[src/rtl/riscv_mc_ctrl.sv]
// -----------------------------------------------------------------------------
// riscv_mc_ctrl
//
// Multicycle control FSM for the single-issue RV32I core. It steps each
// instruction through FETCH / DECODE / EXEC / MEM / WB over the shared ALU
// datapath. It drives the operand-2 select, the register-file write, the PC
// update and the instruction/data memory request handshakes.
//
// All outputs are registered. Strobes (rf_we, pc_we, retire) are high during
// the cycle of the state that performs them:
//   - ALU / JAL / JALR / LUI / AUIPC / LOAD : during WB.
//   - BRANCH : during EXEC. br_taken is sampled at the end of DECODE, when
//     the register operands read from ir are already valid.
//   - STORE  : during the first FETCH cycle after mem_ack. A registered
//     output cannot pulse in the same cycle as the ack that causes it.
//
// op2_sel encoding (mirrors OP2_SEL in riscv_constants.sv):
//   0 = OP2_RS2, 1 = OP2_IMI, 2 = OP2_IMS, 3 = OP2_IMJ, 4 = OP2_IMU
//
// Optional feature, macro RISCV_CTRL_TIMEOUT_EN:
//   - Defined: a wait counter of 8..32 bits counts cycles in which a request
//     is outstanding and no ack arrives. After TIMEOUT_CYCLES unanswered
//     cycles the request drops, the FSM halts and bus_err is set.
//   - Undefined: handshakes wait forever. The bus_err register only ever
//     loads 0, so it folds to a constant.
//
// Ports:
//   clk, rst_n             core clock, asynchronous active-low reset
//   inst_req/inst_ack/inst instruction fetch handshake and fetched word
//   mem_req/mem_we/mem_ack data memory handshake (mem_we=1 for stores)
//   br_taken               branch comparator result
//   op2_sel                ALU operand-2 select
//   rf_we                  register-file write strobe
//   wb_sel                 0=ALU, 1=mem rdata, 2=PC+4
//   pc_we                  PC update strobe
//   pc_sel                 0=PC+4, 1=PC+imm, 2=ALU (JALR)
//   ir                     latched instruction
//   retire, instret        retire pulse and retired-instruction count
//   halted, illegal,       halt status: halted, halted on an unknown
//   bus_err                opcode, halted on a handshake timeout
// -----------------------------------------------------------------------------
module riscv_mc_ctrl #(
  parameter int WORD_LENGTH    = 32,
  parameter int CNT_WIDTH      = 32,
  parameter int TIMEOUT_CYCLES = 255
) (
  input  logic                   clk,
  input  logic                   rst_n,
  output logic                   inst_req,
  input  logic                   inst_ack,
  input  logic [WORD_LENGTH-1:0] inst,
  output logic                   mem_req,
  output logic                   mem_we,
  input  logic                   mem_ack,
  input  logic                   br_taken,
  output logic [2:0]             op2_sel,
  output logic                   rf_we,
  output logic [1:0]             wb_sel,
  output logic                   pc_we,
  output logic [1:0]             pc_sel,
  output logic [WORD_LENGTH-1:0] ir,
  output logic                   retire,
  output logic [CNT_WIDTH-1:0]   instret,
  output logic                   halted,
  output logic                   illegal,
  output logic                   bus_err
);

  localparam logic [2:0] OP2_RS2 = 3'd0;
  localparam logic [2:0] OP2_IMI = 3'd1;
  localparam logic [2:0] OP2_IMS = 3'd2;
  localparam logic [2:0] OP2_IMJ = 3'd3;
  localparam logic [2:0] OP2_IMU = 3'd4;

  localparam logic [1:0] WB_ALU = 2'd0;
  localparam logic [1:0] WB_MEM = 2'd1;
  localparam logic [1:0] WB_PC4 = 2'd2;

  localparam logic [1:0] PC_PLUS4 = 2'd0;
  localparam logic [1:0] PC_IMM   = 2'd1;
  localparam logic [1:0] PC_ALU   = 2'd2;

  localparam logic [6:0] OPC_OP     = 7'b0110011;
  localparam logic [6:0] OPC_OPIMM  = 7'b0010011;
  localparam logic [6:0] OPC_LOAD   = 7'b0000011;
  localparam logic [6:0] OPC_STORE  = 7'b0100011;
  localparam logic [6:0] OPC_BRANCH = 7'b1100011;
  localparam logic [6:0] OPC_JAL    = 7'b1101111;
  localparam logic [6:0] OPC_JALR   = 7'b1100111;
  localparam logic [6:0] OPC_LUI    = 7'b0110111;
  localparam logic [6:0] OPC_AUIPC  = 7'b0010111;

  localparam logic [WORD_LENGTH-1:0] ECALL_WORD = WORD_LENGTH'(32'h0000_0073);
  localparam logic [CNT_WIDTH-1:0]   CNT_ONE    = CNT_WIDTH'(1);

  typedef enum logic [2:0] {
    S_IDLE   = 3'd0,
    S_FETCH  = 3'd1,
    S_DECODE = 3'd2,
    S_EXEC   = 3'd3,
    S_MEM    = 3'd4,
    S_WB     = 3'd5,
    S_HALT   = 3'd6
  } state_t;

  state_t                 state_q, state_d;
  logic                   inst_req_q, inst_req_d;
  logic                   mem_req_q, mem_req_d;
  logic                   mem_we_q, mem_we_d;
  logic                   rf_we_q, rf_we_d;
  logic                   pc_we_q, pc_we_d;
  logic                   retire_q, retire_d;
  logic                   halted_q, halted_d;
  logic                   illegal_q, illegal_d;
  logic                   bus_err_q, bus_err_d;
  logic [2:0]             op2_sel_q, op2_sel_d;
  logic [1:0]             wb_sel_q, wb_sel_d;
  logic [1:0]             pc_sel_q, pc_sel_d;
  logic [WORD_LENGTH-1:0] ir_q, ir_d;
  logic [CNT_WIDTH-1:0]   instret_q, instret_d;

  logic [6:0] opcode;
  logic       is_load;
  logic       is_store;
  logic       is_branch;
  logic       wait_expired;

  // The instruction class is taken from ir, which holds until the next
  // fetch. EXEC and MEM therefore need no separate class register.
  assign opcode    = ir_q[6:0];
  assign is_load   = (opcode == OPC_LOAD);
  assign is_store  = (opcode == OPC_STORE);
  assign is_branch = (opcode == OPC_BRANCH);

`ifdef RISCV_CTRL_TIMEOUT_EN
  localparam int TO_RAW = $clog2(TIMEOUT_CYCLES + 1);
  localparam int TO_W   = (TO_RAW < 8) ? 8 : ((TO_RAW > 32) ? 32 : TO_RAW);
  localparam logic [TO_W-1:0] TO_LAST = TO_W'(TIMEOUT_CYCLES - 1);

  logic [TO_W-1:0] wait_cnt_q, wait_cnt_d;

  // The counter counts each unanswered request cycle. It falls back to 0 as
  // soon as an ack arrives or the FSM leaves the waiting states.
  always_comb begin
    wait_cnt_d = '0;
    if ((state_q == S_FETCH && !inst_ack) || (state_q == S_MEM && !mem_ack)) begin
      wait_cnt_d = wait_cnt_q + 1'b1;
    end
  end

  always_ff @(posedge clk or negedge rst_n) begin
    if (!rst_n) begin
      wait_cnt_q <= '0;
    end else begin
      wait_cnt_q <= wait_cnt_d;
    end
  end

  // True in the last allowed waiting cycle. A concurrent ack still wins.
  assign wait_expired = (wait_cnt_q == TO_LAST);
`else
  assign wait_expired = 1'b0;
`endif

  // Next-state and registered-output logic
  always_comb begin
    state_d    = state_q;
    inst_req_d = 1'b0;
    mem_req_d  = 1'b0;
    mem_we_d   = 1'b0;
    rf_we_d    = 1'b0;
    pc_we_d    = 1'b0;
    retire_d   = 1'b0;
    halted_d   = halted_q;
    illegal_d  = illegal_q;
    bus_err_d  = bus_err_q;
    op2_sel_d  = op2_sel_q;
    wb_sel_d   = wb_sel_q;
    pc_sel_d   = pc_sel_q;
    ir_d       = ir_q;
    instret_d  = instret_q;

    unique case (state_q)
      S_IDLE: begin
        state_d    = S_FETCH;
        inst_req_d = 1'b1;
      end

      S_FETCH: begin
        if (inst_ack) begin
          ir_d    = inst;
          state_d = S_DECODE;
        end else if (wait_expired) begin
          state_d   = S_HALT;
          halted_d  = 1'b1;
          bus_err_d = 1'b1;
        end else begin
          inst_req_d = 1'b1;
        end
      end

      S_DECODE: begin
        state_d = S_EXEC;
        case (opcode)
          OPC_OP: begin
            op2_sel_d = OP2_RS2; wb_sel_d = WB_ALU; pc_sel_d = PC_PLUS4;
          end
          OPC_OPIMM: begin
            op2_sel_d = OP2_IMI; wb_sel_d = WB_ALU; pc_sel_d = PC_PLUS4;
          end
          OPC_LOAD: begin
            op2_sel_d = OP2_IMI; wb_sel_d = WB_MEM; pc_sel_d = PC_PLUS4;
          end
          OPC_STORE: begin
            op2_sel_d = OP2_IMS; wb_sel_d = WB_ALU; pc_sel_d = PC_PLUS4;
          end
          OPC_BRANCH: begin
            // The branch resolves here, so its PC strobe and retire
            // appear during EXEC.
            op2_sel_d = OP2_RS2;
            wb_sel_d  = WB_ALU;
            pc_sel_d  = br_taken ? PC_IMM : PC_PLUS4;
            pc_we_d   = 1'b1;
            retire_d  = 1'b1;
            instret_d = instret_q + CNT_ONE;
          end
          OPC_JAL: begin
            op2_sel_d = OP2_IMJ; wb_sel_d = WB_PC4; pc_sel_d = PC_IMM;
          end
          OPC_JALR: begin
            op2_sel_d = OP2_IMI; wb_sel_d = WB_PC4; pc_sel_d = PC_ALU;
          end
          OPC_LUI, OPC_AUIPC: begin
            op2_sel_d = OP2_IMU; wb_sel_d = WB_ALU; pc_sel_d = PC_PLUS4;
          end
          default: begin
            // ECALL halts cleanly. Every other unknown encoding halts as
            // illegal.
            state_d   = S_HALT;
            halted_d  = 1'b1;
            illegal_d = (ir_q != ECALL_WORD);
          end
        endcase
      end

      S_EXEC: begin
        if (is_load || is_store) begin
          state_d   = S_MEM;
          mem_req_d = 1'b1;
          mem_we_d  = is_store;
        end else if (is_branch) begin
          state_d    = S_FETCH;
          inst_req_d = 1'b1;
        end else begin
          state_d   = S_WB;
          rf_we_d   = 1'b1;
          pc_we_d   = 1'b1;
          retire_d  = 1'b1;
          instret_d = instret_q + CNT_ONE;
        end
      end

      S_MEM: begin
        if (mem_ack) begin
          if (is_store) begin
            state_d    = S_FETCH;
            inst_req_d = 1'b1;
            pc_we_d    = 1'b1;
            pc_sel_d   = PC_PLUS4;
            retire_d   = 1'b1;
            instret_d  = instret_q + CNT_ONE;
          end else begin
            state_d   = S_WB;
            rf_we_d   = 1'b1;
            pc_we_d   = 1'b1;
            retire_d  = 1'b1;
            instret_d = instret_q + CNT_ONE;
          end
        end else if (wait_expired) begin
          state_d   = S_HALT;
          halted_d  = 1'b1;
          bus_err_d = 1'b1;
        end else begin
          mem_req_d = 1'b1;
          mem_we_d  = is_store;
        end
      end

      S_WB: begin
        state_d    = S_FETCH;
        inst_req_d = 1'b1;
      end

      S_HALT: begin
        state_d = S_HALT;
      end

      default: begin
        state_d = S_IDLE;
      end
    endcase
  end

  // State and output registers
  always_ff @(posedge clk or negedge rst_n) begin
    if (!rst_n) begin
      state_q    <= S_IDLE;
      inst_req_q <= 1'b0;
      mem_req_q  <= 1'b0;
      mem_we_q   <= 1'b0;
      rf_we_q    <= 1'b0;
      pc_we_q    <= 1'b0;
      retire_q   <= 1'b0;
      halted_q   <= 1'b0;
      illegal_q  <= 1'b0;
      bus_err_q  <= 1'b0;
      op2_sel_q  <= OP2_RS2;
      wb_sel_q   <= WB_ALU;
      pc_sel_q   <= PC_PLUS4;
      ir_q       <= '0;
      instret_q  <= '0;
    end else begin
      state_q    <= state_d;
      inst_req_q <= inst_req_d;
      mem_req_q  <= mem_req_d;
      mem_we_q   <= mem_we_d;
      rf_we_q    <= rf_we_d;
      pc_we_q    <= pc_we_d;
      retire_q   <= retire_d;
      halted_q   <= halted_d;
      illegal_q  <= illegal_d;
      bus_err_q  <= bus_err_d;
      op2_sel_q  <= op2_sel_d;
      wb_sel_q   <= wb_sel_d;
      pc_sel_q   <= pc_sel_d;
      ir_q       <= ir_d;
      instret_q  <= instret_d;
    end
  end

  assign inst_req = inst_req_q;
  assign mem_req  = mem_req_q;
  assign mem_we   = mem_we_q;
  assign rf_we    = rf_we_q;
  assign pc_we    = pc_we_q;
  assign retire   = retire_q;
  assign halted   = halted_q;
  assign illegal  = illegal_q;
  assign bus_err  = bus_err_q;
  assign op2_sel  = op2_sel_q;
  assign wb_sel   = wb_sel_q;
  assign pc_sel   = pc_sel_q;
  assign ir       = ir_q;
  assign instret  = instret_q;

endmodule
[config.mk]
export PLATFORM = asap7
export DESIGN_NAME = riscv_mc_ctrl
export DESIGN_NICKNAME = d
export VERILOG_FILES = /design/src/rtl/riscv_mc_ctrl.sv
export SDC_FILE = /design/constraint.sdc
export NUM_CORES = 1
export LEC_CHECK = 0
export ABC_AREA = 1
export ABC_CLOCK_PERIOD_IN_PS = 400
export BUFFER_PORTS_ARGS = -buffer_cell BUFx2_ASAP7_75t_R
export CORE_ASPECT_RATIO = 1.75
export CORE_UTILIZATION = 45
export CORNER = TC
export CTS_CLUSTER_SIZE = 14
export DETAILED_ROUTE_END_ITERATION = 8
export GPL_TIMING_DRIVEN = 0
export PLACE_DENSITY_LB_ADDON = 0.12
export SETUP_SLACK_MARGIN = 50.0
export SYNTH_ARGS = -nofsm -noshare
export SYNTH_HDL_FRONTEND = slang
export SYNTH_SLANG_ARGS = --single-unit
[constraint.sdc]
# times in ps, capacitances in fF
create_clock -name clk -period 400 [get_ports clk]
set_input_delay 20 -clock clk [delete_from_list [all_inputs] [get_ports clk]]
set_output_delay 20 -clock clk [all_outputs]
set_load 5 [all_outputs]
# Word-level counts from Yosys, hierarchy flattened

Cells that the tools add are included.

Add/sub/neg operators: 1
Bitwise operators: 1
Mux-type cells: 38
Eq/ne operators: 23
Reduce and logical (&&, ||, !) cells: 21

Operators with widths:

| operator                                                          | number |
|---|---|
| 32-bit 2-to-1 mux                                                 | 4 |
| 32-bit one-hot mux with 3 select lines                            | 1 |
| 32-bit by 1-bit adder with 32-bit output (second input constant)  | 1 |
| 32-bit by 7-bit != test with 1-bit output (second input constant) | 1 |
| 7-bit by 6-bit == test with 1-bit output (second input constant)  | 3 |
| 7-bit == test (second input constant)                             | 3 |
| 3-bit 2-to-1 mux                                                  | 6 |
| 3-bit one-hot mux with 6 select lines                             | 1 |
| 1-bit 2-to-1 mux                                                  | 15 |
| 3-bit one-hot mux with 5 select lines                             | 1 |
| 7-bit by 5-bit == test with 1-bit output (second input constant)  | 2 |
| 2-bit != test (second input constant)                             | 6 |
| 6-bit OR reduction                                                | 2 |
| 2-bit AND reduction                                               | 5 |
| 3-bit == test (second input constant)                             | 3 |
| 9-bit OR reduction                                                | 1 |
| 2-bit one-hot mux with 4 select lines                             | 1 |
| 2-bit OR reduction                                                | 4 |
| 7-bit by 2-bit == test with 1-bit output (second input constant)  | 1 |
| 3-bit by 2-bit == test with 1-bit output (second input constant)  | 2 |
| 1-bit one-hot mux with 2 select lines                             | 3 |
| 2-bit one-hot mux with 3 select lines                             | 1 |
| 3-bit nonzero test                                                | 2 |
| 5-bit by 3-bit != test with 1-bit output (second input constant)  | 1 |
| 13 further kinds                                                  | 14 |

Output and inout bits: 80
Flip-flop bits (word level): 81
Word-level logic and storage cells: 97
Input port bits: 37

# Depth between registers and ports, before layout

Gate-level depths: netlist (run 1).

Word-level depth: 4
Depth in mapped cells: 10
Mapped depth without buffers: 10

# Worst setup path before layout (run 1)

OpenSTA, ideal clock, no wires.

Path type: register -> register
From: reg ir_q[4] (netlist: ir[4])
To: reg instret_q[17] (netlist: instret[17])
Arrival: 284.4 ps
Clock period less this slack: 312.7 ps
Path buffers: 1
Stages on the path, launching flop included: 8
Setup slack: 87.3 ps
Data required time: 371.7 ps
Library setup time: 28.3 ps
Path through: DFFASRHQNx1 > INVx1 > NOR2x1 > OAI21x1 > NOR2x2 > BUFx6f > AO21x1 > OAI21x1

Cells in the longest elaborated chain, start to end: 4
Elaborated cells between the ends (all ways): 8
Classes of those cells: eq/ne: 6; reduce/logical: 2

Ends and longest elaborated chain:

| what                                                                                                 | RTL line | text |
|---|---|---|
| start: declaration                                                                                   | 119      | `logic [WORD_LENGTH-1:0] ir_q, ir_d;` |
| start signal: assignment                                                                             | 336      | `ir_q <= ir_d;` |
| 7-bit by 2-bit == test with 1-bit output or 7-bit by 6-bit == test with 1-bit output (tied branches) | 131, 132 |  |
| 1-bit logical OR                                                                                     | 247      | `if (is_load \|\| is_store) begin` |
| 2-bit != test (no source line)                                                                       | --       |  |
| 5-bit AND reduction (no source line) *                                                               | --       |  |
| end signal: assignment                                                                               | 337      | `instret_q <= instret_d;` |
| end: declaration                                                                                     | 120      | `logic [CNT_WIDTH-1:0] instret_q, instret_d;` |

Mark *: on every way between the ends. The rest lies on a longest branch, timed or not.
A chain may end at the register's enable or synchronous reset.

# Final worst setup path (run 1)

From: reg state_q[0]
To: reg instret_q[4] (netlist: instret[4])

Cells in the longest elaborated chain, start to end: 3
Elaborated cells between the ends (all ways): 10
Classes of those cells: eq/ne: 7; mux: 1; reduce/logical: 2

Ends and longest elaborated chain:

| what                                                                      | RTL line | text |
|---|---|---|
| start: declaration                                                        | 106      | `state_t state_q, state_d;` |
| start signal: assignment                                                  | 323      | `state_q <= state_d;` |
| 3-bit by 2-bit == test with 1-bit output or 3-bit == test (tied branches) | 183      | `unique case (state_q)` |
| 2-bit != test (no source line) or 3-bit nonzero test (tied branches)      | --       |  |
| 5-bit AND reduction (no source line)                                      | --       |  |

Parallel ways exist; a longest one is shown, timed or not.

==> flow_summary_export.csv, run 1 <==
group,metric,value,unit
synthesis,synth_comb_area_leader,"simple AND/OR/NAND/NOR gates",
worst_setup_path,cp.required,446,ps
die,fp.coreArea,142,µm²
cells_and_area,multi_input_comb_area,29.0,µm²
synthesis,yosysSeqAreaShare,0.468,
timing,finalMaxSlewViolations,0,
place,place.gp.congestion,0.542,
timing,maxSlewHeadroom,0.440,
cts,clockBufferDepth,2,
synthesis,synth_compound_area_frac,0.117,
worst_setup_path,slowest_delay,82,ps
route,routed_wl,1.37,mm
timing,worst_slew_pin_slew,179,ps
global_route,grt_pass1_vias,4788,
cells_and_area,final_common_cell,"BUFx2",
cts,clk_pin_slew,25,ps
run_status,status,"finished clean",
timing,setup_viol_count_final,0,
min_path,worstHoldPathType,"in -> reg",
cells_and_area,fin_nets,786,
synthesis,netlist_area,65.6,µm²
global_route,grt_overflow,0,
timing,max_freq,3000,MHz
place,port_buffers,114,
worst_setup_path,crit_type,"reg -> reg",
cells_and_area,drive_above_1_share,0.361,
worst_setup_path,cp_max_fo,10,
flow_run,cap_viol_max_count,0,
route,drc_errors,0,
die,die_h,18.0,µm
synthesis,ys_warn_count,1,
cells_and_area,area_growth,34.1,%
global_route,grt_usage,0.0836,
synthesis,synth_cells,475,
place,dp.cells,786,
worst_setup_path,slowest_stage,"DFFASRHQNx1",
timing,final_hold_viol_count,0,
synthesis,ys_types,32,
place,dp_hpwl,1.09,mm
timing,rsz0062_at_grt,"no",
cells_and_area,regArea,30.7,µm²
cts,htreeDepth,3,
worst_setup_path,critPathCaptureType,"flop",
route,wl_m2,406,µm
route,dr_wl_m4,115,µm
cells_and_area,diodes,0,
worst_setup_path,arrival,379,ps
cells_and_area,post-route-util,0.619,
route,wl_m3,787,µm
timing,final.setup_skew,5.60,ps
cells_and_area,layout_common_cells,"BUFx2, INVx1, DFFASRHQNx1, TIEHIx1, AO21x1",
cts,clk_latency,66,ps
worst_setup_path,crit_chain,"INVx1 -> AND3x1 -> OAI21x1 -> OAI21x1 -> NOR2x2 -> BUFx6f -> NOR2x2 -> OA22x2",
die,die_area,200,µm²
global_route,grt_max_degree,44,
die,rows,58,
power_and_ir_drop,p_leak,66.5,nW
cells_and_area,nFillCells,802,
route,first_pass_iters,4,
synthesis,synth-seq-cells,81,
route,post_drt_via_cell_ratio,5.57,
synthesis,syn_area_per_cell,0.138,µm²
cts,cts_root_buf,"BUFx4",
cells_and_area,layout.cells.non_filler,870,
die,dieWidth,11.1,µm
cts,numClockSinks,81,
power_and_ir_drop,power_density,13600,nW/µm²
worst_setup_path,start_kind,"flop",
synthesis,synthAdderAreaFrac,0,
power_and_ir_drop,ir_drop,3.79,mV
global_route,grt_pass1_wl,2.16,mm
timing,period_minus_slack,333,ps
synthesis,synth_xor_area_frac,0.0596,
timing,fin_crit_sh,0.832,
timing,tns,0,ps
route,drt-wirelength-per-cell,1.57,µm
route,ant_nets,0,
cts,cts_tree,"built",
die,start_util,0.462,
route,dr_total_vias,4850,
route,drtIter0Drc,119,
cts,cts_buffers,9,
die,ioPinCount,117,
synthesis,yosys.area_share.simple,0.266,
## final cells by class
class | count | area share
Inverter | 101 | 0.0514
Buffer | 15 | 0.0143
Timing Repair Buffer | 183 | 0.157
Clock buffer | 13 | 0.0164
Sequential cell | 81 | 0.349
Tap cell | 116 | 0.0384
Multi-Input combinational cell | 276 | 0.330
Clock inverter | 3 | 0.00315
Tie cell | 82 | 0.0408
## routing by layer
metal  vias up  GRT usage  part of all wire
M1        1942          -                 -
M2        2609      0.142              0.30
M3         235      0.199              0.58
M4          64     0.0327             0.084
M5           0     0.0291             0.041
M6           0          0                 0
M7           -          0                 0
## per-stage QoR
| step | power [mW] | instance area [µm²] | hold slack, ps | setup WS [ps] |
|---|---|---|---|---|
| global route | 1.24 | 88.0 | 0.210 | 53.3 |
| global placement | 1.02 | 80.8 | 56.2 | 63.2 |
| CTS | 1.19 | 86.1 | 0.107 | 60.0 |
| finish | 1.19 | 88.0 | 2.99 | 67.2 |
| floorplan | 0.881 | 69.1 | -1.16 | 87.3 |
| detailed placement | 1.03 | 81.2 | 38.7 | 59.6 |
## final timing paths
check	from	end	slack [ps]	cells past startpoint
worst max-delay path	state_q[0]	instret[4]	67	8
worst min-delay path	inst[10]	ir[10]	3	4
worst max register to register	state_q[0]	instret[4]	67	8
worst min register to register	pc_sel[0]	pc_sel[0]	56	1
max in group asynchronous	rst_n	instret[6]	308	5
min in group asynchronous	rst_n	instret[29]	13	5
## Yosys cell counts
cell,count,area (µm²)
AND2x2,10,0.875
AND2x4,1,0.146
AND3x1,45,3.94
AND3x2,1,0.102
AND4x1,5,0.510
AO21x1,46,4.02
AO221x2,1,0.160
AOI21x1,11,1.28
BUFx2,12,0.875
BUFx3,1,0.0875
BUFx6f,2,0.292
DFFASRHQNx1,81,30.7
INVx1,96,4.20
INVx2,3,0.175
INVx3,2,0.146
NAND2x1,30,2.62
NAND2x2,5,0.729
NAND3x1,12,1.92
NOR2x1,38,3.32
NOR2x2,7,1.02
NOR3x1,5,0.802
OA211x2,1,0.117
OA21x2,4,0.408
OA22x2,1,0.146
OAI21x1,13,1.52
OR2x2,2,0.175
OR3x1,9,0.787
OR4x1,5,0.510
TIEHIx1,1,0.0437
TIELOx1,1,0.0437
XOR2x1,4,0.700
XOR2x2,20,3.21
## cell families (layout without fill, tap and decap cells)
kind of cell	Yosys count	count (layout)
AND/OR/NAND/NOR	175	175
buffers and inverters	116	315
flip-flops	81	81
AO/OA/AOI/OAI	77	77
XOR/XNOR	24	24
other	2	82
## registers in the layout, summed over array words and instances (netlist names)
register  count
halted        1
illegal       1
inst_req      1
instret      32
ir           32
mem_req       1
mem_we        1
op2_sel       3
pc_sel        2
retire        1
rf_we         1
state_q       3
wb_sel        2
## critical path: cells and delay by family (launching register included)
kind | cells | cell delay [ps]
buffers and inverters | 2 | 69
AOI/OAI and AO/OA | 3 | 67
and+or+nand+nor | 3 | 93
DFF | 1 | 82
## report_power, final
part	internal (mW)	leakage, nW	switching, mW
Clock	0.0681	2.09	0.0843
Sequential	0.332	14.2	0.0601
Combinational	0.247	50.2	0.403
Total	0.647	66.5	0.548
## repair_timing
action | CTS | global route
setup buffers | 0 | 5
gates resized for setup | 0 | 0
hold buffers | 43 | 20
endpoints found under the hold margin | 74 | 20
setup endpoints to repair | 0 | 2
No activity file was read; power rests on OpenSTA's default activity.
==> inputs of run 2 (changes only) <==
- ABC_AREA: 1 -> 0
- ABC_CLOCK_PERIOD_IN_PS: 400 -> 325
- clock period: 400 -> 325 ps (I/O delays scaled with it)
==> flow_summary_export.csv, run 2 <==
group,metric,value,unit
worst_setup_path,arrival,349,ps
route,drtIter0Drc,92,
route,drt-wirelength-per-cell,1.67,µm
route,post_drt_via_cell_ratio,5.79,
synthesis,synth-seq-cells,81,
timing,final.setup_skew,4.60,ps
timing,fin_crit_sh,0.941,
synthesis,yosysTopAreaCellShare,0.494,
flow_run,cap_viol_max_count,0,
min_path,hold_start,"inst[9]",
cts,cts_root_buf,"BUFx4",
route,drc_errors,0,
synthesis,netlist_area,62.2,µm²
cells_and_area,nFillCells,768,
synthesis,synth_cells,431,
worst_setup_path,r2r_slack,19,ps
timing,setup_ws,19.1,ps
route,first_pass_iters,4,
synthesis,async_flop_share,1.00,
worst_setup_path,start_kind,"flop",
timing,maxSlewHeadroom,0.451,
place,port_buffers,115,
die,fp.coreArea,136,µm²
synthesis,synth_area_leader_cell,"DFFASRHQNx1",
worst_setup_path,cp_max_fo,8,
place,place_ws,-1.76,ps
timing,period_minus_slack,306,ps
synthesis,syn_area_per_cell,0.144,µm²
worst_setup_path,critPathCaptureType,"flop",
timing,tns,0,ps
cts,cts_buffers,9,
die,dieWidth,10.9,µm
worst_setup_path,cp.required,368,ps
cts,numClockSinks,81,
cells_and_area,design_area,88.8,µm²
worst_setup_path,rr_endpoint,"instret[17]",
cts,clk_pin_slew,25,ps
synthesis,ys_types,30,
timing,setup_viol_count_final,0,
synthesis,yosysSeqAreaShare,0.494,
run_status,status,"finished clean",
synthesis,ys_warn_count,1,
cts,clockBufferDepth,2,
global_route,grt_pass1_wl,2.34,mm
timing,final_hold_viol_count,0,
route,dr_total_vias,4987,
route,ant_nets,0,
timing,rsz0062_at_grt,"yes",
global_route,grt_pass1_vias,4973,
global_route,grt_overflow,0,
worst_setup_path,rr_worst_depth,6,
power_and_ir_drop,power_density,20000,nW/µm²
power_and_ir_drop,ir_drop,4.33,mV
synthesis,yosysMostFrequentCell,"INVx1",
cells_and_area,drive_above_1_share,0.427,
timing,max_freq,3270,MHz
min_path,holdPathEnd,"ir[9]",
cells_and_area,diodes,0,
global_route,grt_usage,0.0951,
worst_setup_path,reg2reg_from,"ir[6]",
cells_and_area,fin_nets,781,
route,routed_wl,1.44,mm
timing,worst_slew_pin_slew,176,ps
cts,htreeDepth,3,
cells_and_area,final_common_cell,"BUFx2",
min_path,worstHoldPathType,"in -> reg",
die,die_h,17.6,µm
synthesis,synth_common_cells,"INVx1, DFFASRHQNx1, NOR2x1",
synthesis,synth_area_leaders,"DFFASRHQNx1, XNOR2x1, NOR2x1",
die,start_util,0.456,
place,place.gp.congestion,0.531,
worst_setup_path,crit_type,"reg -> reg",
synthesis,yosys_most_used_dff,"DFFASRHQNx1",
cells_and_area,layout_common_cells,"BUFx2, INVx1, DFFASRHQNx1, TIEHIx1, NOR2x1",
min_path,min_delay_path_depth,4,
cts,clk_latency,63,ps
power_and_ir_drop,fin_total_pwr,1.77,mW
cells_and_area,area_growth,42.8,%
place,dp_hpwl,1.04,mm
die,rows,57,
die,die_area,191,µm²
place,place_area,78.0,µm²
power_and_ir_drop,p_leak,66.5,nW
die,ioPinCount,117,
global_route,grt_max_degree,45,
cts,cts_tree,"built",
timing,finalMaxSlewViolations,0,
run 2: final cells by class:
class,instances,area [µm²],share of cell area
tie cells,82,3.59,0.0404
repair buffers,222,17.2,0.194
multi-input cells,239,26.4,0.298
clock inverters,2,0.146,0.00164
plain buffers,20,1.92,0.0217
well taps,114,3.32,0.0374
inverters,89,3.98,0.0448
clock buffers,12,1.47,0.0166
flip-flops and latches,81,30.7,0.346
run 2: cells by family after synthesis:
| kind of cell | count (synthesis) | synth area share |
|---|---|---|
| simple gates | 116 | 0.174 |
| buf+inv | 109 | 0.0907 |
| compound gates | 90 | 0.148 |
| flops | 81 | 0.494 |
| xor+xnor | 33 | 0.0921 |
| other cells | 2 | 0.00141 |
run 2: report_power, final:
part | internal (mW) | switching [mW] | total [mW]
Sequential | 0.460 | 0.126 | 0.585
Combinational | 0.438 | 0.565 | 1.00
Clock | 0.0857 | 0.0971 | 0.183
run 2: worst max path at each step:
stage | end | start | slack, ps
floorplan | instret[24] | instret[4] | 27
global placement | instret[17] | ir[0] | 3
detailed placement | instret[17] | ir[0] | -2
CTS | instret[15] | ir[6] | 18
global route | instret[17] | ir[6] | 16
finish | instret[17] | ir[6] | 19
run 2: worst max-delay path: stages, from the launching register on:
cell	delay [ps]
DFFASRHQNx1	79
OR2x2	31
OR5x1	41
AO32x2	56
BUFx6f	29
OA211x2	34
XNOR2x1	13
run 2: stage by stage:
step / hold slack [ps] / util / std cells
floorplan: -4.91 / - / 511
global placement: 40.8 / 0.569 / 740
detailed placement: 36.5 / 0.572 / 741
CTS: 1.57 / 0.641 / 850
global route: 0.0799 / 0.651 / 861
finish: 4.13 / 0.651 / 861
run 2: layer usage:
metal  track usage  vias up  wire length, µm  part of all wire
M7               0        -                0                 0
M6               0        0                0                 0
M5          0.0290        0               51             0.035
M4          0.0303       63              115             0.080
M3           0.231      291              835              0.58
M2           0.168     2741              440              0.31
M1               -     1892                -                 -
run 2: timing repair:
action,in CTS,in global routing
endpoints found under the setup margin,74,65
hold buffers,70,3
setup buffers,23,8
cloned,2,0
hold endpoints to repair,74,3
pin swaps,13,15
resized for setup,15,8
==> inputs of run 3 (changes only) <==
--- a/config.mk
+++ b/config.mk
@@ -9,6 +9,8 @@
 export ABC_CLOCK_PERIOD_IN_PS = 325
 export BUFFER_PORTS_ARGS = -buffer_cell BUFx2_ASAP7_75t_R
+export CELL_PAD_IN_SITES_DETAIL_PLACEMENT = 0
+export CELL_PAD_IN_SITES_GLOBAL_PLACEMENT = 1
 export CORE_ASPECT_RATIO = 1.75
-export CORE_UTILIZATION = 45
+export CORE_UTILIZATION = 43
 export CORNER = TC
 export CTS_CLUSTER_SIZE = 14
==> constraint.sdc (replaced) <==
# times in ps, capacitances in fF
create_clock -name clk -period 325 [get_ports clk]
set_input_delay 16.25 -clock clk [delete_from_list [all_inputs] [get_ports clk]]
set_output_delay 16.25 -clock clk [all_outputs]
set_load 2 [all_outputs]
==> flow_summary_export.csv, run 3 (synthesis gave the netlist of run 2 again) <==
group,metric,value,unit
global_route,grt_overflow,0,
cells_and_area,area_growth,45.8,%
place,place_ws,2.23,ps
flow_run,cap_viol_max_count,0,
cells_and_area,final_common_cell,"BUFx2",
power_and_ir_drop,power_frac_seq,0.342,
timing,final_hold_viol_count,0,
cts,clk_latency,65,ps
timing,setup_viol_count_final,0,
power_and_ir_drop,p_sw_frac,0.395,
cells_and_area,diodes,0,
worst_setup_path,crit_type,"reg -> reg",
global_route,grt_usage,0.0944,
power_and_ir_drop,ir_drop,4.67,mV
worst_setup_path,crit_top_cell,"BUFx6f",
power_and_ir_drop,power_density,18400,nW/µm²
timing,final.setup_skew,4.79,ps
cells_and_area,drive_above_1_share,0.440,
timing,rsz0062_at_grt,"yes",
cts,htreeDepth,3,
cells_and_area,layout.cells.non_filler,882,
worst_setup_path,cp_num_buf_inv,3,
cts,numClockSinks,81,
worst_setup_path,cpLargestDelayFamily,"compound AO/OA/AOI/OAI gates",
die,die_area,199,µm²
place,place.gp.congestion,0.517,
timing,period_minus_slack,297,ps
route,drt-wirelength-per-cell,1.69,µm
timing,finalMaxSlewViolations,0,
power_and_ir_drop,switchingPower,658,µW
place,port_buffers,115,
worst_setup_path,slowest_stage,"DFFASRHQNx1",
worst_setup_path,critPathCaptureType,"flop",
worst_setup_path,crit_chain,"BUFx6f -> INVx2 -> OR5x1 -> AO32x2 -> BUFx6f -> OA211x2 -> XNOR2x1",
route,drc_errors,0,
timing,fin_crit_sh,0.913,
route,first_pass_iters,3,
cts,cts_tree,"built",
global_route,grt_pass1_wl,2.42,mm
place,dp_hpwl,1.08,mm
place,dp.cells,744,
worst_setup_path,arrival,341,ps
cells_and_area,multi_input_comb_area,26.3,µm²
global_route,grt_pass1_vias,5158,
timing,holdWs,1.84,ps
min_path,worstHoldPathType,"in -> reg",
worst_setup_path,slowest_delay,62,ps
timing,setup_ws,28.3,ps
die,rows,58,
die,dieWidth,11.1,µm
power_and_ir_drop,pwr-share-comb,0.540,
die,start_util,0.440,
cells_and_area,regArea,30.7,µm²
run_status,status,"finished clean",
worst_setup_path,start_kind,"flop",
power_and_ir_drop,clkPwrFrac,0.118,
die,fp.coreArea,141,µm²
route,post_drt_via_cell_ratio,5.67,
cells_and_area,fin_nets,798,
route,drtIter0Drc,94,
cts,cts_buffers,9,
timing,maxSlewHeadroom,0.775,
timing,worst_slew_pin_slew,72.0,ps
worst_setup_path,cp_max_fo,5,
cts,clockBufferDepth,2,
timing,max_freq,3370,MHz
route,dr_total_vias,4999,
global_route,grt_max_degree,38,
timing,tns,0,ps
cells_and_area,nFillCells,800,
cells_and_area,layout_common_cells,"BUFx2, INVx1, DFFASRHQNx1, TIEHIx1, NOR2x1",
power_and_ir_drop,p_leak,69.7,nW
cts,clk_pin_slew,26,ps
die,die_h,17.9,µm
route,routed_wl,1.49,mm
power_and_ir_drop,p_int,1.01,mW
die,ioPinCount,117,
route,ant_nets,0,
worst_setup_path,cp.required,369,ps
cts,cts_root_buf,"BUFx4",
[run 3: cell types whose count changed in the layout (fill, tap and decap cells not counted), moves of 2 or more]
cell and delta:
BUFx6f +2, BUFx3 +10, INVx4 +2, BUFx2 +3
[run 3: path summary, 6_finish.rpt]
kind / from / end / slack [ps] / depth (start not counted)
setup / recovery: ir[2] / instret[21] / 28 / 7
hold / removal: inst[7] / ir[7] / 2 / 4
setup reg to reg: ir[2] / instret[21] / 28 / 7
hold reg to reg: instret[31] / instret[31] / 57 / 1
max in group asynchronous: rst_n / op2_sel[2] / 191 / 7
min in group asynchronous: rst_n / instret[7] / 14 / 5
[run 3: timing repair]
item / CTS / global route
hold endpoints to repair: 84 / 6
setup buffers: 36 / 6
gates resized for setup: 22 / 3
gates cloned: 4 / 0
pin swaps: 24 / 8
setup endpoints to repair: 75 / 55
hold buffers: 70 / 6
[run 3: power by group through the flow]
stage / logic, mW / registers [mW] / clock network, mW
floorplan: 0.528 / 0.597 / 0
global placement: 0.717 / 0.618 / 0
detailed placement: 0.726 / 0.621 / 0
CTS: 0.887 / 0.572 / 0.200
global route: 0.943 / 0.580 / 0.208
finish: 0.900 / 0.570 / 0.197
[run 3: final cells by class]
class                           count  share of cell area
Buffer                             20              0.0223
Clock buffer                       13              0.0174
Clock inverter                      3             0.00273
Inverter                           89              0.0439
Multi-Input combinational cell    240               0.290
Sequential cell                    81               0.339
Tap cell                          116              0.0373
Tie cell                           82              0.0395
Timing Repair Buffer              238               0.208
[run 3: worst register-to-register path, stage delays in order, from the launching register on]
cell and delay [ps]:
DFFASRHQNx1 62, BUFx6f 21, INVx2 10, OR5x1 51, AO32x2 55, BUFx6f 28, OA211x2 35, XNOR2x1 14
[run 3: layer usage]
metal | wire length [µm] | global-route usage
M2 | 457 | 0.162
M3 | 875 | 0.232
M4 | 104 | 0.0301
M5 | 52 | 0.0287
M6 | 0 | 0
M7 | 0 | 0
[run 3: stage by stage]
step                power [mW]  area (µm²)  utilization
floorplan                 1.13        66.0            -
CTS                       1.66        89.6        0.635
global route              1.73        90.7        0.642
detailed placement        1.35        78.5        0.556
finish                    1.67        90.7        0.642
global placement          1.33        77.8        0.551
